===== src/rtl/multi_arbiter_if.sv =====
// multi_arbiter_if: request/grant bundle between N masters and the arbiter.
// master drives requests and mode; slave is the arbiter side.
interface multi_arbiter_if #(
  parameter int N = 4
);
  localparam int IDW = $clog2(N);

  logic [N-1:0]   REQUEST;
  logic           MODE;
  logic [N-1:0]   GRANT_O;
  logic           GRANT_VALID;
  logic [IDW-1:0] GRANT_ID;

  modport master (
    output REQUEST,
    output MODE,
    input  GRANT_O,
    input  GRANT_VALID,
    input  GRANT_ID
  );

  modport slave (
    input  REQUEST,
    input  MODE,
    output GRANT_O,
    output GRANT_VALID,
    output GRANT_ID
  );
endinterface


===== src/rtl/multi_arbiter.sv =====
// multi_arbiter: N-channel registered one-hot arbiter, fixed-priority or
// round-robin, with a bounded tenure so no owner holds the grant forever.
module multi_arbiter #(
  parameter int N        = 4,
  parameter int HOLD_MAX = 8
) (
  input logic             clk,
  input logic             rst,
  multi_arbiter_if.slave  bus
);
  localparam int IDW = $clog2(N);

  typedef enum logic {
    IDLE = 1'b0,
    BUSY = 1'b1
  } state_t;

  state_t         r_state;
  logic [N-1:0]   r_grant;
  logic           r_valid;
  logic [IDW-1:0] r_id;
  logic [7:0]     r_hold;
  logic [IDW-1:0] r_ptr;

  logic           w_found;
  logic [IDW-1:0] w_win;
  logic [IDW-1:0] w_next_ptr;
  logic           w_keep;
  logic [N-1:0]   w_one;

  assign w_one = {{(N-1){1'b0}}, 1'b1};

  // Winner search: lowest index in fixed mode, first at/after r_ptr in rr.
  always_comb begin
    int j;
    j       = 0;
    w_found = 1'b0;
    w_win   = '0;
    for (int i = 0; i < N; i++) begin
      j = bus.MODE ? (int'(r_ptr) + i) % N : i;
      if (!w_found && bus.REQUEST[j]) begin
        w_found = 1'b1;
        w_win   = IDW'(j);
      end
    end
  end

  assign w_next_ptr = (w_win == IDW'(N - 1)) ? '0 : w_win + 1'b1;

  // r_id doubles as the owner index while BUSY.
  assign w_keep = (r_state == BUSY) && bus.REQUEST[r_id] &&
                  (r_hold < 8'(HOLD_MAX));

  // Tenure/arbitration FSM; every grant output is registered together.
  always_ff @(posedge clk) begin
    if (rst) begin
      r_state <= IDLE;
      r_grant <= '0;
      r_valid <= 1'b0;
      r_id    <= '0;
      r_hold  <= '0;
      r_ptr   <= '0;
    end else if (w_keep) begin
      r_hold <= r_hold + 8'd1;
    end else if (w_found) begin
      r_state <= BUSY;
      r_grant <= w_one << w_win;
      r_valid <= 1'b1;
      r_id    <= w_win;
      r_hold  <= 8'd1;
      r_ptr   <= w_next_ptr;
    end else begin
      r_state <= IDLE;
      r_grant <= '0;
      r_valid <= 1'b0;
      r_id    <= '0;
      r_hold  <= '0;
    end
  end

  assign bus.GRANT_O     = r_grant;
  assign bus.GRANT_VALID = r_valid;
  assign bus.GRANT_ID    = r_id;
endmodule


===== src/flat_wrapper.sv =====
// flat-port wrapper written by rule: the top's interface ports become plain ports
module multi_arbiter_flat 
#(
  parameter int N        = 4,
  parameter int HOLD_MAX = 8
)
  (clk, rst, bus_REQUEST, bus_MODE, bus_GRANT_O, bus_GRANT_VALID, bus_GRANT_ID);
  multi_arbiter_if #(.N(N)) bus_i ();
  input logic clk;
  input logic rst;
  input wire logic [$bits(bus_i.REQUEST)-1:0] bus_REQUEST;
  input wire logic [$bits(bus_i.MODE)-1:0] bus_MODE;
  output wire logic [$bits(bus_i.GRANT_O)-1:0] bus_GRANT_O;
  output wire logic [$bits(bus_i.GRANT_VALID)-1:0] bus_GRANT_VALID;
  output wire logic [$bits(bus_i.GRANT_ID)-1:0] bus_GRANT_ID;
  assign bus_i.REQUEST = bus_REQUEST;
  assign bus_i.MODE = bus_MODE;
  assign bus_GRANT_O = bus_i.GRANT_O;
  assign bus_GRANT_VALID = bus_i.GRANT_VALID;
  assign bus_GRANT_ID = bus_i.GRANT_ID;
  multi_arbiter #(.N(N), .HOLD_MAX(HOLD_MAX)) u_core (.clk(clk), .rst(rst), .bus(bus_i));
endmodule

===== config.mk =====
export PLATFORM = asap7
export DESIGN_NAME = multi_arbiter_flat
export DESIGN_NICKNAME = d
export VERILOG_FILES = /design/src/rtl/multi_arbiter_if.sv /design/src/rtl/multi_arbiter.sv /design/src/flat_wrapper.sv
export SDC_FILE = /design/constraint.sdc
export NUM_CORES = 1
export LEC_CHECK = 0
export BUFFER_PORTS_ARGS = -buffer_cell BUFx4_ASAP7_75t_R
export CORE_MARGIN = 1
export CORE_UTILIZATION = 35
export CORNER = TC
export DETAILED_ROUTE_END_ITERATION = 8
export PLACE_DENSITY_LB_ADDON = 0.3
export SETUP_SLACK_MARGIN = 30.0
export SLEW_MARGIN = 20
export SYNTH_ARGS = -nofsm -noshare
export SYNTH_HDL_FRONTEND = slang
export SYNTH_SLANG_ARGS = --single-unit

===== constraint.sdc =====
# times in ps, capacitances in fF
create_clock -name clk -period 870 [get_ports clk]
set_input_delay 87 -clock clk [delete_from_list [all_inputs] [get_ports clk]]
set_output_delay 87 -clock clk [all_outputs]
set_load 1 [all_outputs]

# After elaboration in Yosys (flattened, before gate mapping)
# Index checks and enable logic that the tools add are counted.
# word_totals
inputBits	7
ff_bits	17
# classes
n_eq_ne	1
muxes	32
n_lt_le_gt_ge	6
n_shift	1
n_addsub	5
reduce_logical	12
n_bitwise	4
# ops
cell	count
$lt 32x4->1 const B	4
$mux 32	3
$mux 1	15
$mux 2	7
$bmux 1 s2	5
$add 8x1->8 const B	1
$lt 8x4->1 const B	1
$mux 8	1
$reduce_or 2->1	3
$logic_and 1x1->1	5
$add 2x1->2 const B	2
$add 2x2->2 const B	2
$mux 4	1
$shl 1x2->4 const A	1
$and 1x1->1 const A	3
$logic_not 1->1	3
$lt 2x3->1 const B	1
$eq 2x2->1 const B	1
$reduce_and 2->1	1
$not 1->1	1

# Longest topological paths before layout
# Gate-level depths: netlist of run 1.
# logic_depth
ltp_word	17
ltp_mapped	8
mapped_depth_nobuf	7

# Worst setup path before layout of run 1
# OpenSTA, ideal clock, no wires.
# synth_path
kind	input to register
startpoint	input bus_REQUEST[0]
endpoint	register u_core.r_ptr[1]
slack_ps	568.4
t_arrival_ps	281.7
n_path_buf	1
required_time_ps	850.1
stages	8
setup_ps	19.9
cell_sequence	BUFx6f INVx3 OA211x2 OAI21x1 OAI21x1 OAI21x1 AND3x1 OA31x2
# synth_between
elab_chain_len	15
elab_cells_between_ends	35
classes_between	add/sub (1); eq/ne (1); mux (23); bitwise (1); reduce/logical (9)
# synth_lines
element	line	source
from (decl)	flat_wrapper.sv:11	input wire logic [$bits(bus_i.REQUEST)-1:0] bus_REQUEST;
$bmux 1 s2	multi_arbiter.sv:41	if (!w_found && bus.REQUEST[j]) begin
$mux 1 (not written as such) (2 in a row)	multi_arbiter.sv:41	
$mux 1	multi_arbiter.sv:41	
$logic_not 1->1	multi_arbiter.sv:41	
$logic_and 1x1->1	multi_arbiter.sv:41	
$mux 1	multi_arbiter.sv:41	
$logic_not 1->1	multi_arbiter.sv:41	
$logic_and 1x1->1	multi_arbiter.sv:41	
$mux 1	multi_arbiter.sv:41	
$logic_not 1->1	multi_arbiter.sv:41	
$logic_and 1x1->1	multi_arbiter.sv:41	
$mux 2	multi_arbiter.sv:41	
$add 2x1->2 or $eq 2x2->1 (tied branches)	multi_arbiter.sv:48	assign w_next_ptr = (w_win == IDW'(N - 1)) ? '0 : w_win + 1'b1;
$mux 2	multi_arbiter.sv:48	
to (signal assigned)	multi_arbiter.sv:71	r_ptr <= w_next_ptr;
to (decl)	multi_arbiter.sv:23	logic [IDW-1:0] r_ptr;
# Parallel ways exist; a longest one is shown, timed or not. The select of a mux whose other input is x is not followed.
# A chain may end at the register's enable or synchronous reset.

# Worst setup path in the final report of run 1
# layout_path
startpoint	register u_core.r_ptr[0]
endpoint	register u_core.r_ptr[1]
# layout_between
elab_chain_len	16
elab_cells_between_ends	37
classes_between	add/sub (4); eq/ne (1); mux (25); reduce/logical (7)
# layout_lines
element
branches (longest 16 deep; another with $add 2x1->2)
# Several ways; the timed one is not identified. The select of a mux whose other input is x is not followed.

==> metrics.txt, run 1 <==
combinational cell fraction of total power=0.393; Final Max Tran Viols=0; required time worst endpoint=908 ps; Mean Syn Cell Area=0.125 um2; Buf+Inv Stages, Crit Path=1; final setup margin=556 ps; final hold vios=0; maximum fanout along the worst path=8; Post-CTS Resized=0; vias in the first global route=970; most used standard cell by instance count after synthesis=DFFHQNx1; HPWL Detailed=195 um; total CTS buffers=3; core area=between 40 and 50 um2; hold-fix buffers at CTS=0; DR vias=1051; count of cell types in the netlist=34; number of core rows=23; RePlAce Congestion=0.526; Rel. slew slack=0.787; sequential fraction of the synthesis area=0.332; clock sink total=17; Die W=8.53 um; diode count=0; Top FF cell, synth=DFFHQNx1; Internal=approximately 0.05 mW; Synth area leaders=DFFHQNx1, AO21x1, AND2x2, AND3x1, OAI21x1; peak supply drop=0.00120 V; Worst Setup Path Type=register to register; I/O pin cnt=14; fin crit share=0.361; Setup crit end kind=register; Layout fillers=219; post-synthesis cell count=119; run status=completed; Ys Warns=1; Least-Margin Pin Slew=68.2 ps; H-tree levels=1; area delta synth->final=18.7%; family with the most delay on the worst path=compound AO/OA/AOI/OAI gates; CTS tree=done; Synth area leader=DFFHQNx1; post-route ant nets=0; RSZ-0062 raised after global routing=no; most used cell, CP=OAI21x1; Synth Cell Area=14.9 um2; Port Buf Inserts=13; Post-synth top cells=DFFHQNx1, INVx1, AO21x1, AND2x2, AND3x1; Die Y=8.53 um; FF+latch area=4.96 um2; fin nets=approximately 140; Sw Pwr=0.0250 mW; clock insertion delay at the later pin of the skew report=46 ps; Max Freq=3.18 GHz; Yosys reg bits=17; startpoint types=register; largest net degree at the start of global routing=16; initial core utilization=0.371; Max-Cap Viols=0; first-pass GRT wire length=between 400 and 500 um; root buf cell=BUFx2; postcts setup bufs=0; DR iter-0 viols=18; P_leak=14.3 nW; Worst Clk Skew=about 5.1 ps; minimum clock period=314 ps; Routed WL=239 um; final setup fails=0; Reg power frac=0.400; Net Sw Frac=0.327; class of the worst hold path=primary input to register; clock power share=0.207; crit path cell chain=INVx1, AND4x1, OAI21x1, OAI21x1, AO211x2, AND3x1, OA31x2; clock buffer depth=2; routed len/inst=between 1 and 1.5 um; Slowest-stage cell, CP=DFFHQNx1; global route overflow=0; first-pass iteration count of the detailed router=2; Critical Path AT=between 300 and 400 ps; pre-CTS setup slack=526 ps; Multi-input gate area=8.68 um2; post-route setup TNS=0 ps; PD cells=4320 nW/um2; DR vias/cell=5.77; gr usage total=0.0446; crit-path max cell delay=82 ps; ys async rst share=0; DIE AREA=72.8 um2; clock-pin transition on the worst setup and hold timing paths=about 32 ps; Residual DRC=0; fraction of layout cells with a size suffix above 1=0.346; post-synth top area share=0.332
logic make-up (layout without fill, tap and decap cells):
family / Yosys count / after routing / synth area share
AND/OR/NAND/NOR: 41 / 41 / 0.260
AO/OA/AOI/OAI: 37 / 37 / 0.288
buffers and inverters: 20 / 34 / 0.0840
flip-flops: 17 / 17 / 0.332
XOR/XNOR: 3 / 3 / 0.0332
other: 1 / 4 / 0.00293
worst paths after layout:
kind	from	slack, ps	depth (start not counted)	to
hold reg to reg	u_core.bus.GRANT_O[0]	63	2	u_core.bus.GRANT_O[0]
setup reg to reg	u_core.r_ptr[0]	556	7	u_core.r_ptr[1]
setup / recovery	u_core.r_ptr[0]	556	7	u_core.r_ptr[1]
hold / removal	rst	62	2	u_core.bus.GRANT_ID[0]
sequential cells by signal (all words and copies together) (netlist names):
register and flops:
u_core.r_hold 8, u_core.bus.GRANT_O 4, u_core.bus.GRANT_ID 2, u_core.r_ptr 2
u_core.r_state 1
worst register-to-register path: cells and delay by family, from the launching register on:
kind            cells  stage delay (ps)
compound gates      4              107
flops               1               82
simple gates        2               72
buf+inv             1               46
per-stage QoR:
step | area [um2] | util | std cells | hold slack (ps) | total power, mW
3_5_place_dp | 17.3 | 0.430 | 178 | 63.9 | 0.0618
3_3_place_gp | 17.3 | 0.430 | 178 | 64.7 | 0.0615
4_1_cts | 17.7 | 0.440 | 182 | 61.1 | 0.0770
6_report | 17.7 | 0.440 | 182 | 62.1 | 0.0766
2_1_floorplan | 15.1 | - | 122 | 64.3 | 0.0559
5_1_grt | 17.7 | 0.440 | 182 | 61.1 | 0.0790
power by group through the flow:
stage / clock, mW / sequential (mW) / combinational, mW
6_report: 0.0158 / 0.0306 / 0.0301
5_1_grt: 0.0165 / 0.0309 / 0.0316
4_1_cts: 0.0160 / 0.0306 / 0.0303
3_5_place_dp: 0 / 0.0316 / 0.0302
3_3_place_gp: 0 / 0.0316 / 0.0299
2_1_floorplan: 0 / 0.0312 / 0.0247
final cells by class:
class,instances,share of cell area
flip-flops and latches,17,0.280
multi-input cells,81,0.490
tie cells,4,0.00988
inverters,17,0.0461
repair buffers,13,0.0749
well taps,46,0.0757
clock buffers,4,0.0239
placed cells by master (no fill, tap or decap), types with 2 or more instances in the layout:
cell and count:
DFFHQNx1 17, INVx1 13, BUFx4 13, AO21x1 10, AND2x2 9, AND3x1 9
OAI21x1 6, NAND2x1 5, AOI21x1 5, OR3x1 4, NOR2x1 4, TIELOx1 4
AND4x1 3, OA21x2 3, INVx2 3, AO32x1 3, BUFx2 3, XOR2x2 2
OR2x2 2, OA211x2 2, AOI22x1 2, AO32x2 2
layer usage:
layer | wire length [um] | up-vias | track usage
M1 | - | 444 | -
M2 | 98 | 551 | 0.102
M3 | 113 | 49 | 0.0842
M4 | 21 | 7 | 0.0189
M5 | 5 | 0 | 0.0130
M6 | 0 | 0 | 0
M7 | 0 | - | 0
Power figures use the tool's default switching activity.
==> run 2: changes to the inputs <==
Settings changed: ABC_AREA set to 1.
Clock period 870 ps to 280 ps, I/O delays scaled along.
==> run 2 against run 1 <==
  * The flow now finishes with violations (setup timing)
  * Critical path depth rose by 5
  * Worst setup slack got worse by 580 ps
  * Via count rose by 0.67%
  * Synthesized cell count rose by 3.4%
  * Final cell count rose by 14%
  * Hold slack got worse by 48 ps
  * Area after synthesis rose by 4.1%
  * Combinational power rose to 5.8 times the previous value
  * Sequential power rose to 3.3 times the previous value
  * Critical path type unchanged
==> metrics.txt, run 2 <==
most flop-heavy register=u_core.r_hold; run status=finished with violations; fin area=20.2 um2 (+14%); clock buffer depth=2 (unchanged); startpoint types=register; Synth area leader=DFFHQNx1; Synth area leaders=DFFHQNx1, NAND2x1, OAI21x1, NAND2x2, INVx1; global route overflow=0 (unchanged); Worst Setup Path Type=register to register; total power=0.325 mW (+320%); Worst Clk Skew=4.59 ps (-0.476 ps); root buf cell=BUFx2; Least-Margin Pin Slew=50.6 ps (-17.6 ps); post-synthesis cell count=123 (+3.4%); Critical Path AT=336 ps (-16 ps); required time worst endpoint=316 ps (-592 ps); most used cell, CP=NAND2x2; post-synth top area share=0.319 (-0.0131); Slowest-stage cell, CP=DFFHQNx1; most frequent cells in the layout=BUFx3, INVx1, DFFHQNx1; number of core rows=24 (+4.3%); DR vias=1058 (+0.67%); Max Freq=3.33 GHz (+4.6%); Synth Cell Area=15.5 um2 (+4.1%); worst reg2reg path depth=12 (+5); post-place instance area=19.6 um2 (+13%); pre-CTS setup slack=-19.7 ps (-545 ps); Port Buf Inserts=13 (unchanged); Die Y=8.66 um (+1.5%); total CTS buffers=3 (unchanged); Yosys reg bits=17 (unchanged); largest net degree at the start of global routing=11 (-5); hold path depth=3 (+1); peak supply drop=0.00273 V (+130%); Residual DRC=0 (unchanged); fin nets=168 (+17%); Max-Cap Viols=0 (unchanged); RSZ-0062 raised after global routing=yes; H-tree levels=1 (unchanged); I/O pin cnt=14 (unchanged); maximum fanout along the worst path=7 (-1); max reg flops=8 (unchanged); HPWL Detailed=217 um (+11%); placed cell count=203 (+14%); DR vias/cell=5.09 (-12%); area delta synth->final=29.9%; hold slack=14.4 ps (-47.7 ps); Mean Syn Cell Area=0.126 um2 (+0.71%); Post-synth top cells=DFFHQNx1, INVx1, NAND2x1, OAI21x1, NOR2x1; final hold vios=0 (unchanged); violated checks=setup timing; gr usage total=0.0446 (about the same); clock sink total=17 (unchanged); crit-path max cell delay=58 ps (-24 ps); Die W=8.66 um (+1.5%); RePlAce Congestion=0.482 (-8.5%); clock insertion delay at the later pin of the skew report=45 ps (about the same); minimum clock period=300 ps (-13.8 ps); Final Max Tran Viols=0 (unchanged); final std cells w/o fill=208 (+14%); most common cell after layout, fill and taps aside=BUFx3; Ys Warns=1 (unchanged); first-pass iteration count of the detailed router=2 (unchanged); Routed WL=253 um (+5.9%); final core utilization=0.473 (+0.0328); count of cell types in the netlist=27 (-21%); routed len/inst=1.22 um (-7.4%); crit path cell chain=BUFx6f, INVx8, NAND2x2, NAND2x2, NAND2x2, NAND2x1, NAND2x1, OR2x2, OAI22x1, INVx3, AND2x2, AO21x2; ys async rst share=0 (unchanged); CTS tree=done; PD cells=16100 nW/um2 (+270%); first-pass GRT wire length=426 um (+3.4%); final setup fails=8 (+8); class of the worst hold path=primary input to register; initial core utilization=0.364 (-0.00695); Setup crit end kind=register; Top FF cell, synth=DFFHQNx1; P_leak=17.2 nW (+20%); diode count=0 (unchanged); post-route ant nets=0 (unchanged); fraction of layout cells with a size suffix above 1=0.406 (+0.0607); vias in the first global route=1076 (+11%); fin crit share=1.07 (+0.711); Rel. slew slack=0.842 (+0.0549); core area=42.7 um2 (+6.1%); DIE AREA=75.0 um2 (+3.1%); final setup margin=-20.2 ps (-576 ps); post-route setup TNS=-104 ps (-104 ps); sequential fraction of the synthesis area=0.319 (-0.0131); clock-pin transition on the worst setup and hold timing paths=29 ps (-4 ps); DR iter-0 viols=1 (-17)
## run 2: repair_timing
| action | 4_1_cts | 5_1_grt |
|---|---|---|
| hold endpoints to repair | 0 | 0 |
| pin swaps | 4 | 9 |
| setup endpoints to repair | 9 | 9 |
| setup buffers | 1 | 0 |
| gates cloned | 0 | 0 |
| hold buffers | 0 | 0 |
| gates resized for setup | 1 | 0 |
## run 2: worst paths after layout
kind	startpoint	endpoint	slack, ps
setup / recovery	u_core.r_ptr[0]	u_core.bus.GRANT_O[3]	-20
hold / removal	rst	u_core.r_ptr[1]	14
setup reg to reg	u_core.r_ptr[0]	u_core.bus.GRANT_O[3]	-20
hold reg to reg	u_core.bus.GRANT_O[1]	u_core.bus.GRANT_O[1]	53
## run 2: cell families (layout without fill, tap and decap cells)
family | Yosys count | count (layout) | share of synthesized area
flops | 17 | 17 | 0.319
simple gates | 52 | 52 | 0.354
xor+xnor | 2 | 2 | 0.0216
buf+inv | 22 | 56 | 0.0929
compound gates | 29 | 29 | 0.210
other cells | 1 | 4 | 0.00281
## run 2: critical path: cells and delay by family, from the launching register on
kind,cells,cell delay (ps)
AO/OA/AOI/OAI,2,38
flip-flops,1,58
buffers and inverters,3,53
AND/OR/NAND/NOR,7,140
## run 2: power breakdown
group,total (mW),internal (mW),switching [mW]
Combinational,0.175,0.0820,0.0929
Sequential,0.101,0.0925,0.00893
Clock,0.0488,0.0260,0.0228
## run 2: final cells by class
cell class / count / area (um2)
Clock buffer: 4 / 0.423
Inverter: 20 / 1.04
Fill cell: 230 / 22.5
Tie cell: 4 / 0.175
Sequential cell: 17 / 4.96
Multi-Input combinational cell: 83 / 9.16
Tap cell: 48 / 1.40
Timing Repair Buffer: 32 / 3.05
## run 2: routing by layer
metal	vias to the layer above	share of wire	wire length, um	track usage
M1	455	-	-	-
M2	562	0.39	99	0.0887
M3	27	0.53	135	0.0972
M4	14	0.028	7	0.0109
M5	0	0.040	10	0.0177
M6	0	0	0	0
M7	-	0	0	0
